==> src/rtl/zion_rr_grant_idx.sv <==
`default_nettype none
// ============================================================================
// Module      : zion_rr_grant_idx
// Description : Round-robin arbiter that registers the winning requester as a
//               binary index (plus a constant offset) behind a one-entry
//               valid/ready output stage.
// Revision    : 1.0 - initial release
// ============================================================================
module zion_rr_grant_idx #(
  parameter int NUM_REQ        = 4,
  parameter int IDX_BASE       = 0,
  parameter int WIDTH_IDX      = ($clog2(NUM_REQ + IDX_BASE) < 1) ? 1 : $clog2(NUM_REQ + IDX_BASE),
  parameter bit CHECK_ERR_EXIT = 1'b0
) (
  input  logic                 clk,
  input  logic                 rst_n,
  input  logic                 iClr,
  input  logic [NUM_REQ-1:0]   iReq,
  output logic                 oVld,
  input  logic                 iRdy,
  output logic [WIDTH_IDX-1:0] oIdx
);

  // Pointer width; NUM_REQ is at least 2 for any legal build.
  localparam int PTR_W = (NUM_REQ > 1) ? $clog2(NUM_REQ) : 1;
  localparam longint IDX_SPAN = longint'(NUM_REQ) + longint'(IDX_BASE);

  // --------------------------------------------------------------------------
  // Parameter sanity: illegal builds are reported during elaboration.
  // $fatal is used when CHECK_ERR_EXIT is set so elaboration stops outright.
  // --------------------------------------------------------------------------
  generate
    if (NUM_REQ < 2) begin : g_err_num_req
      if (CHECK_ERR_EXIT) begin : g_exit
        $fatal(1, "zion_rr_grant_idx: NUM_REQ (%0d) must be at least 2", NUM_REQ);
      end else begin : g_report
        $error("zion_rr_grant_idx: NUM_REQ (%0d) must be at least 2", NUM_REQ);
      end
    end
    if ((WIDTH_IDX < 62) && ((64'sd1 <<< WIDTH_IDX) < IDX_SPAN)) begin : g_err_width
      if (CHECK_ERR_EXIT) begin : g_exit
        $fatal(1, "zion_rr_grant_idx: WIDTH_IDX (%0d) too small for NUM_REQ+IDX_BASE (%0d)",
               WIDTH_IDX, IDX_SPAN);
      end else begin : g_report
        $error("zion_rr_grant_idx: WIDTH_IDX (%0d) too small for NUM_REQ+IDX_BASE (%0d)",
               WIDTH_IDX, IDX_SPAN);
      end
    end
  endgenerate

  typedef enum logic [0:0] {
    EMPTY = 1'b0,
    FULL  = 1'b1
  } state_t;

  state_t               state_q, state_d;
  logic [PTR_W-1:0]     ptr_q, ptr_d;
  logic [WIDTH_IDX-1:0] idx_q, idx_d;

  logic                 w_found;
  logic [PTR_W-1:0]     w_grant;
  logic [PTR_W:0]       w_cand_wide;
  logic [PTR_W-1:0]     w_cand;
  logic                 w_load_slot;

  // Priority search: walk ptr, ptr+1, ... with explicit modulo wrap so the
  // candidate never reaches NUM_REQ for non-power-of-two sizes.
  always_comb begin
    w_found     = 1'b0;
    w_grant     = '0;
    w_cand_wide = '0;
    w_cand      = '0;
    for (int k = 0; k < NUM_REQ; k++) begin
      w_cand_wide = {1'b0, ptr_q} + (PTR_W+1)'(k);
      if (w_cand_wide >= (PTR_W+1)'(NUM_REQ)) begin
        w_cand_wide = w_cand_wide - (PTR_W+1)'(NUM_REQ);
      end
      w_cand = w_cand_wide[PTR_W-1:0];
      if (!w_found && iReq[w_cand]) begin
        w_found = 1'b1;
        w_grant = w_cand;
      end
    end
  end

  // Next-state: clear wins, then a load slot either captures a grant or
  // drains to EMPTY; a stalled FULL entry holds everything.
  always_comb begin
    state_d     = state_q;
    ptr_d       = ptr_q;
    idx_d       = idx_q;
    w_load_slot = (state_q == EMPTY) || iRdy;
    if (iClr) begin
      state_d = EMPTY;
      ptr_d   = '0;
      idx_d   = '0;
    end else if (w_load_slot) begin
      if (w_found) begin
        state_d = FULL;
        idx_d   = WIDTH_IDX'(w_grant) + WIDTH_IDX'(IDX_BASE);
        ptr_d   = (w_grant == PTR_W'(NUM_REQ - 1)) ? '0 : (w_grant + PTR_W'(1));
      end else begin
        state_d = EMPTY;
      end
    end
  end

  // State, pointer and output index registers with asynchronous reset.
  always_ff @(posedge clk or negedge rst_n) begin
    if (!rst_n) begin
      state_q <= EMPTY;
      ptr_q   <= '0;
      idx_q   <= '0;
    end else begin
      state_q <= state_d;
      ptr_q   <= ptr_d;
      idx_q   <= idx_d;
    end
  end

  assign oVld = (state_q == FULL);
  assign oIdx = idx_q;

endmodule
`default_nettype wire

==> config.mk <==
export PLATFORM = ihp-sg13g2
export DESIGN_NAME = zion_rr_grant_idx
export DESIGN_NICKNAME = d
export VERILOG_FILES = /design/src/rtl/zion_rr_grant_idx.sv
export SDC_FILE = /design/constraint.sdc
export NUM_CORES = 1
export LEC_CHECK = 0
export BUFFER_PORTS_ARGS = -buffer_cell sg13g2_buf_4
export CORE_AREA = 18 18 81 84
export CTS_CLUSTER_SIZE = 4
export DETAILED_ROUTE_END_ITERATION = 7
export DIE_AREA = 0 0 99 102
export GPL_TIMING_DRIVEN = 0
export PLACE_DENSITY = 0.34
export SLEW_MARGIN = 10
export SYNTH_ARGS = -nofsm -noshare
export SYNTH_HDL_FRONTEND = slang
export SYNTH_SLANG_ARGS = --single-unit
==> constraint.sdc <==
create_clock -name clk -period 1 [get_ports clk]
set_input_delay 0.05 -clock clk [delete_from_list [all_inputs] [get_ports clk]]
set_output_delay 0.05 -clock clk [all_outputs]
set_load 0.005 [all_outputs]
### Word level (Yosys, flattened, before mapping)

Cells that the tools add are included.

| storage, ports and cells | value |
|---|---|
| register bits after elaboration | 5 |
| input bits | 8 |
| output and inout port bits | 3 |
| word-level logic and storage cells | 61 |

| operators by class | value |
|---|---|
| add/subtract/negate cells | 8 |
| $lt $le $gt $ge | 8 |
| equal/unequal tests | 1 |
| mux-type cells | 30 |
| bitwise logic cells | 1 |
| reduce and logical (&&, ||, !) cells | 10 |

Operator list:

| operator | number |
|---|---|
| 2-bit two-way mux | 15 |
| 2-bit by 3-bit less-than comparator with 1-bit output, second input constant | 4 |
| 1-bit two-way mux | 11 |
| 3-bit >= comparator, second input constant | 3 |
| 1-bit binary-select mux with 2-bit select | 4 |
| 2-bit by 1-bit subtractor with 2-bit output, second input constant | 4 |
| 2-bit by 2-bit adder with 3-bit output, second input constant | 2 |
| 2-bit nonzero test | 2 |
| 2-bit by 1-bit adder with 3-bit output, second input constant | 1 |
| 2-bit by 3-bit >= comparator with 1-bit output, second input constant | 1 |
| 1-bit logical AND | 3 |
| 1-bit logical NOT | 3 |
| 2-bit by 1-bit adder with 2-bit output, second input constant | 1 |
| 2-bit == test, second input constant | 1 |
| 2-bit AND reduction | 1 |
| 1-bit logical OR | 1 |
| 1-bit NOT | 1 |

### Depth between registers and ports, before layout

Gate-level depths: netlist of run 1.

| logic depth | value |
|---|---|
| word-level depth | 19 |
| gate-level depth with buffers | 5 |
| depth with buffers taken out | 5 |

### Worst setup path before layout of run 1

OpenSTA, ideal clock, no wires.

| path | value |
|---|---|
| path kind | reg-to-reg |
| start point | register ptr_q[1] |
| end point | register ptr_q[1] |
| library setup time | 0.128 ns |
| arrival time | 0.684 ns |
| required time | 0.872 ns |
| path slack | 0.188 ns |
| cell stages (with the launch flop) | 5 |
| path buffers | 0 |
| period minus slack after synthesis | 0.812 ns |
| path through | dfrbpq_1 > a21oi_1 > a221oi_1 > xnor2_1 > a21oi_1 |

| between the ends | value |
|---|---|
| cells in the longest elaborated chain, start to end | 19 |
| elaborated cells between the ends (all ways) | 45 |
| classes of those cells | add/sub: 8; order compare: 4; eq/ne: 1; mux: 24; reduce/logical: 8 |

RTL lines:

| item | line | text |
|---|---|---|
| from (decl) | 57 | `logic [PTR_W-1:0] ptr_q, ptr_d;` |
| from (signal assigned) | 116 | `ptr_q <= ptr_d;` |
| parallel branches: the longest is 19 deep, another holds 2-bit by 1-bit adder with 3-bit output | - |  |

Several ways; the timed one is not identified. The select of a mux whose other input is x is not followed.
A chain may end at the register's enable or synchronous reset.

### Worst setup path in the final report of run 1

| path | value |
|---|---|
| start point | register ptr_q[1] |
| end point | register idx_q[0] (netlist: oIdx[0]) |

| between the ends | value |
|---|---|
| cells in the longest elaborated chain, start to end | 17 |
| elaborated cells between the ends (all ways) | 42 |
| classes of those cells | add/sub: 7; order compare: 4; mux: 23; reduce/logical: 8 |

RTL lines:

| item | line | text |
|---|---|---|
| parallel branches: the longest is 17 deep, another holds 2-bit by 1-bit adder with 3-bit output | - |  |
| to (signal assigned) | 117 | `idx_q <= idx_d;` |
| to (decl) | 58 | `logic [WIDTH_IDX-1:0] idx_q, idx_d;` |

Several ways; the timed one is not identified. The select of a mux whose other input is x is not followed.

==> results of run 1 <==
layout make-up:
cell class	count	area share
Multi-Input combinational cell	25	0.356
Timing Repair Buffer	11	0.220
Inverter	3	0.0236
Sequential cell	5	0.353
Clock inverter	1	0.00785
Clock buffer	3	0.0393
flip-flops by register name (all words and copies together), names as in the netlist:
register,flops
oVld,1
oIdx,2
ptr_q,2
stage by stage:
stage          cell area, µm²  hold WS, ps  instances  setup WS [ps]  power, mW
2_1_floorplan             508          103         33            188      0.354
3_3_place_gp              653          194         43           60.2      0.401
3_5_place_dp              653          198         43           72.0      0.399
4_1_cts                   686         35.2         47           61.0      0.522
5_1_grt                   693         27.2         48           27.2      0.545
6_report                  693         36.1         48            104      0.517
power breakdown:
group	internal, mW	switching [mW]	total (mW)
logic	0.0513	0.0388	0.0900
registers	0.295	0.0119	0.307
clock network	0.0620	0.0578	0.120
logic make-up (layout without fill, tap and decap cells):
logic type / count (synthesis) / after routing / share of synthesized area
flip-flops: 5 / 5 / 0.482
AO/OA/AOI/OAI: 12 / 12 / 0.236
buffers and inverters: 3 / 18 / 0.0321
AND/OR/NAND/NOR: 12 / 12 / 0.221
XOR/XNOR: 1 / 1 / 0.0286
final timing paths:
check	startpoint	end	slack [ps]	cells after the start
worst max-delay path	ptr_q[1]	oIdx[0]	100	5
worst min-delay path	iClr	oVld	40	2
worst max register to register	ptr_q[1]	oIdx[0]	100	5
worst min register to register	oVld	oVld	330	2
max in group asynchronous	rst_n	ptr_q[1]	880	1
min in group asynchronous	rst_n	oIdx[1]	100	1
metal layers:
metal / up-vias / GRT usage / wire (µm) / share of wire
Metal5: - / 0 / 0 / 0
Metal4: 0 / 0 / 11 / 0.010
Metal3: 2 / 0.0327 / 483 / 0.44
Metal2: 122 / 0.0357 / 610 / 0.55
Metal1: 149 / - / - / -
Yosys cell counts (all sizes together):
master / count / share of area
xnor2: 1 / 0.029
o21ai: 3 / 0.054
nor2: 2 / 0.029
a21oi: 7 / 0.13
dfrbpq: 5 / 0.48
nor4: 1 / 0.021
nand2: 1 / 0.014
inv: 3 / 0.032
nand2b: 1 / 0.018
a221oi: 2 / 0.057
nor2b: 7 / 0.14
==> results.md, run 1 <==
* CP max stage cell: dfrbpq_1
* Syn Std Cell Area at around 510 µm²
* Total clock sinks at 5
* Crit path time final at around 900 ps
* Number of max-cap violations at 0
* Number of buffers and inverters on the critical path at 1
* Most common cell after layout, fill and taps aside: buf_4
* Pleak at ~210 nW
* Vias in the first global route at 295
* Final antenna diode count at 0
* Die Ht at about 100 µm
* Vias per cell at approximately 5.7
* Crit path max fanout at 5
* # Taps at 0
* YS warnings at 1
* Yosys reg bits at 5
* Initial antenna violation count at 0
* Layout cell share with drive strength beyond 1 at 0.313
* Largest net degree at the start of global routing at 9
* Sum Neg Setup Slack at 0 ps
* Max IR drop VDD at 2.12 mV
* Fin crit share at 0.896
* Required @ worst endpoint at around 1000 ps
* Detail Route Antenna Nets at 0
* DRC Markers at 0
* # IOs at 11
* Starting density of the core at 0.127
* Initial drt markers at 6
* Final Util at 0.173
* Most frequent cells in the layout: buf_4, a21oi_1, nor2b_1, dfrbpq_1, inv_1
* Max Freq at about 1.1 GHz
* Hold WC Path Type: input pin to flip-flop
* Final Max Slew Viols at 0
* Critical-path cell list: a21oi_1, a221oi_1, buf_1, a21oi_1, nor2_1
* Area added between synthesis and finish at 36.4%
* CTS tree: done
* Worst clock skew at between 4 and 5 ps
* Crit path launch type: flip-flop
* Core Box Area at about 4000 µm²
* Worst skew pair latency at 150 ps
* Cell area power density at around 750 nW/µm²
* TritonCTS buffer count at 3
* Std-Cell Rows at 17
* Max-fanout violation count at 0
* Final #Nets at 57
* WS Path Type: flip-flop to flip-flop
* RePlAce Congestion at approximately 0.48
* Clock slew at reported path FFs at 50 ps
* Die area at 10100 µm²
* Finish-stage setup viols at 0
* Hold buffer count at cts at 0
* Final hold violations at 0
* Chip width at 99 µm
* DR WL/cell at approximately 23 µm
* IO Port Bufs at 10
* Footprint of the multi-input gates at approximately 250 µm²
* FF/Latch Area at ~240 µm²
* Run status: completed
* Slowest cell delay on critical path at roughly 240 ps
* Via Count at 273
* Slew @ Worst Pin at about 250 ps
* Post-synthesis cell type count at 12
* Syn_area_per_cell at 15.4 µm²
* Post-synthesis sequential area ratio at 0.482
* Setup crit end kind: flip-flop
* CP delay by family, top: compound AO/OA/AOI/OAI gates
* H-Tree Depth at 1
* CP dominant cell by count: a21oi_1
* RSZ-0062 raised after global routing: false
* Slew HR at 0.900
* Post-CTS sizing at 0
* Overflow after GRT at 0
* Post-CTS Setup Bufs at 0
* Mapped Cells at 33
* Clock Path Buffers at 2
* Clock root buffer: buf_2
* Gr usage total at 0.0171
* Global-route wire length before repair at 1740 µm
* Fill count at 298
* First-pass detailed-route iteration total at 2
* Worst EP arrival at 920 ps
* Net Count, Synth at 41
* WL final at 1100 µm
Note: power is estimated with default switching activity, not from simulation.
==> inputs of run 2 (changes only) <==
--- a/config.mk
+++ b/config.mk
@@ -7,11 +7,12 @@
 export LEC_CHECK = 0
 export BUFFER_PORTS_ARGS = -buffer_cell sg13g2_buf_4
 export CORE_AREA = 18 18 81 84
+export CTS_CLUSTER_DIAMETER = 100
 export CTS_CLUSTER_SIZE = 4
 export DETAILED_ROUTE_END_ITERATION = 7
 export DIE_AREA = 0 0 99 102
 export GPL_TIMING_DRIVEN = 0
-export PLACE_DENSITY = 0.34
+export PLACE_DENSITY = 0.3
 export SLEW_MARGIN = 10
 export SYNTH_ARGS = -nofsm -noshare
 export SYNTH_HDL_FRONTEND = slang
==> run 2 against run 1 <==
  * Flip-flop and latch count is the same
  * Via count decreased by 5.9%
  * Clock skew decreased by 2.0 ps
  * Cell area is 1.0% lower
  * Utilization decreased by 0.18 points
  * Combinational power down 2.6%
  * Highest routed layer unchanged
  * Power decreased by 2.1%
  * Global-route usage up 0.073 points
  * Sequential power is essentially flat
  * Largest power group unchanged
==> results.md, run 2 (synthesized netlist as in run 1, its figures left out) <==
* Final Max Slew Viols at 0 (unchanged)
* Max-fanout violation count at 0 (unchanged)
* Via Count at 257 (was 273)
* Most frequent cells in the layout: buf_4, a21oi_1, nor2b_1, dfrbpq_1, inv_1 (unchanged)
* Chip width at 99 µm (unchanged)
* Std-Cell Rows at 17 (unchanged)
* Worst skew pair latency at 140 ps (was 150 ps)
* WS Path Type: flip-flop to flip-flop (unchanged)
* Final Util at 0.171 (was 0.173)
* Post-CTS sizing at 0 (unchanged)
* Slew HR at 0.901 (was 0.900)
* Final antenna diode count at 0 (unchanged)
* # Taps at 0 (unchanged)
* Clock slew at reported path FFs at 40 ps (was 50 ps)
* Final hold violations at 0 (unchanged)
* Final #Nets at 56 (was 57)
* Cell area power density at 738 nW/µm² (was 746 nW/µm²)
* Die Ht at 102 µm (unchanged)
* Int Power at 0.406 mW (was 0.408 mW)
* Fill count at 306 (was 298)
* Worst EP arrival at 910 ps (was 920 ps)
* Hold buffer count at cts at 0 (unchanged)
* Sum Neg Setup Slack at 0 ps (unchanged)
* Psw at 0.0994 mW (was 0.109 mW)
* Run status: completed (unchanged)
* DRC Markers at 0 (unchanged)
* RePlAce Congestion at 0.462 (was 0.482)
* Worst clock skew at 2.94 ps (was 4.94 ps)
* Clock Power Share at 0.222 (was 0.232)
* Global-route wire length before repair at 1760 µm (was 1740 µm)
* Initial drt markers at 42 (was 6)
* Pleak at 208 nW (was 209 nW)
* Crit path launch type: flip-flop (unchanged)
* Initial antenna violation count at 0 (unchanged)
* TritonCTS buffer count at 3 (unchanged)
* CTS tree: done (unchanged)
* Layout cell share with drive strength beyond 1 at 0.319 (was 0.313)
* RSZ-0062 raised after global routing: false (unchanged)
* Switching Fraction at 0.196 (was 0.210)
* Post-detail-place hpwl at between 900 and 1000 µm
* Metal2 Routed Length at 523 µm (was 610 µm)
* Crit path time final at 890 ps (was 896 ps)
* Power, Total at 0.506 mW (was 0.517 mW)
* Flop pwr share at 0.604 (was 0.593)
* Overflow after GRT at 0 (unchanged)
* Clock Path Buffers at 2 (unchanged)
* Highest routed metal layer: Metal4 (unchanged)
* Setup crit end kind: flip-flop (unchanged)
* Vias per cell at 5.47 (was 5.69)
* Max IR drop VDD at 2.93 mV (was 2.12 mV)
* H-Tree Depth at 1 (unchanged)
* WL final at 1120 µm (was 1100 µm)
* Die area at 10100 µm² (unchanged)
* Hold WC Path Type: input pin to flip-flop (unchanged)
* Fin crit share at 0.890 (was 0.896)
* Total clock sinks at 5 (unchanged)
* DP Worst Slack at 93.3 ps (was 72.0 ps)
* Gr usage total at 0.0178 (was 0.0171)
* Max Freq at 1.12 GHz (about the same)
* Most common cell after layout, fill and taps aside: buf_4 (unchanged)
* Metal4 wire len at 1 µm (was 11 µm)
* # IOs at 11 (unchanged)
* Number of max-cap violations at 0 (unchanged)
* Area added between synthesis and finish at 35.0% (was 36.4%)
* Min Hold Slack at 46.0 ps (was 36.1 ps)
* Setup ws final at 110 ps (was 104 ps)
* Combinational fraction of design power at 0.173 (was 0.174)
* Required @ worst endpoint at 1020 ps (about the same)
* Clock root buffer: buf_2 (unchanged)
* Detail Route Antenna Nets at 0 (unchanged)
* Starting density of the core at 0.127 (unchanged)
* DR WL/cell at 23.8 µm (was 23.0 µm)
* Vias in the first global route at 294 (was 295)
* Post-CTS Setup Bufs at 0 (unchanged)
* IO Port Bufs at 10 (unchanged)
* First-pass detailed-route iteration total at 4 (was 2)
* Slew @ Worst Pin at 248 ps (was 252 ps)
* Crit path max fanout at 5 (unchanged)
* Finish-stage setup viols at 0 (unchanged)
* Routed wl Metal3 at 592 µm (was 483 µm)
* Largest net degree at the start of global routing at 9 (unchanged)
* Core Box Area at 4010 µm² (unchanged)
==> run 2: cell types whose count changed in the layout (fill, tap and decap cells not counted) <==
cell	previous run	this run
buf_1	1	0
==> run 2: layout make-up <==
type                       instances  area [µm²]  area share
timing repair buffer              10         145       0.212
inverter                           3        16.3      0.0238
clock inverter                     1        5.44     0.00794
clock buffer                       3        27.2      0.0397
sequential                         5         245       0.357
multi-input combinational         25         247       0.360
==> run 2: critical path, cell delays in order (launching register included) <==
cell and delay (ps):
dfrbpq_1 220, a21oi_1 90, a221oi_1 240, xnor2_1 150, a21oi_1 70
==> run 2: power by group through the flow <==
stage          Clock (mW)  Combinational, mW  Sequential, mW
6_report            0.112             0.0877           0.306
3_5_place_dp            0             0.0895           0.309
3_3_place_gp            0             0.0910           0.310
2_1_floorplan           0             0.0472           0.307
5_1_grt             0.132             0.0997           0.308
4_1_cts             0.117             0.0897           0.306
==> run 2: per-layer routing <==
metal   vias up  GRT usage
Metal4        0          0
Metal2      109     0.0404
Metal3        2     0.0316
Metal5        -          0
Metal1      146          -
==> run 2: final timing paths <==
check	start	to	slack [ps]	cells after the start
max in group asynchronous	rst_n	ptr_q[1]	870	1
worst max-delay path	ptr_q[1]	ptr_q[1]	110	4
worst min-delay path	iClr	oVld	50	2
min in group asynchronous	rst_n	oIdx[1]	110	1
worst min register to register	oVld	oVld	320	2
worst max register to register	ptr_q[1]	ptr_q[1]	110	4
==> run 2: metrics by stage <==
step | instance area, µm² | std cells
detailed placement | 653 | 43
floorplan | 508 | 33
global route | 686 | 47
CTS | 686 | 47
finish | 686 | 47
global placement | 653 | 43
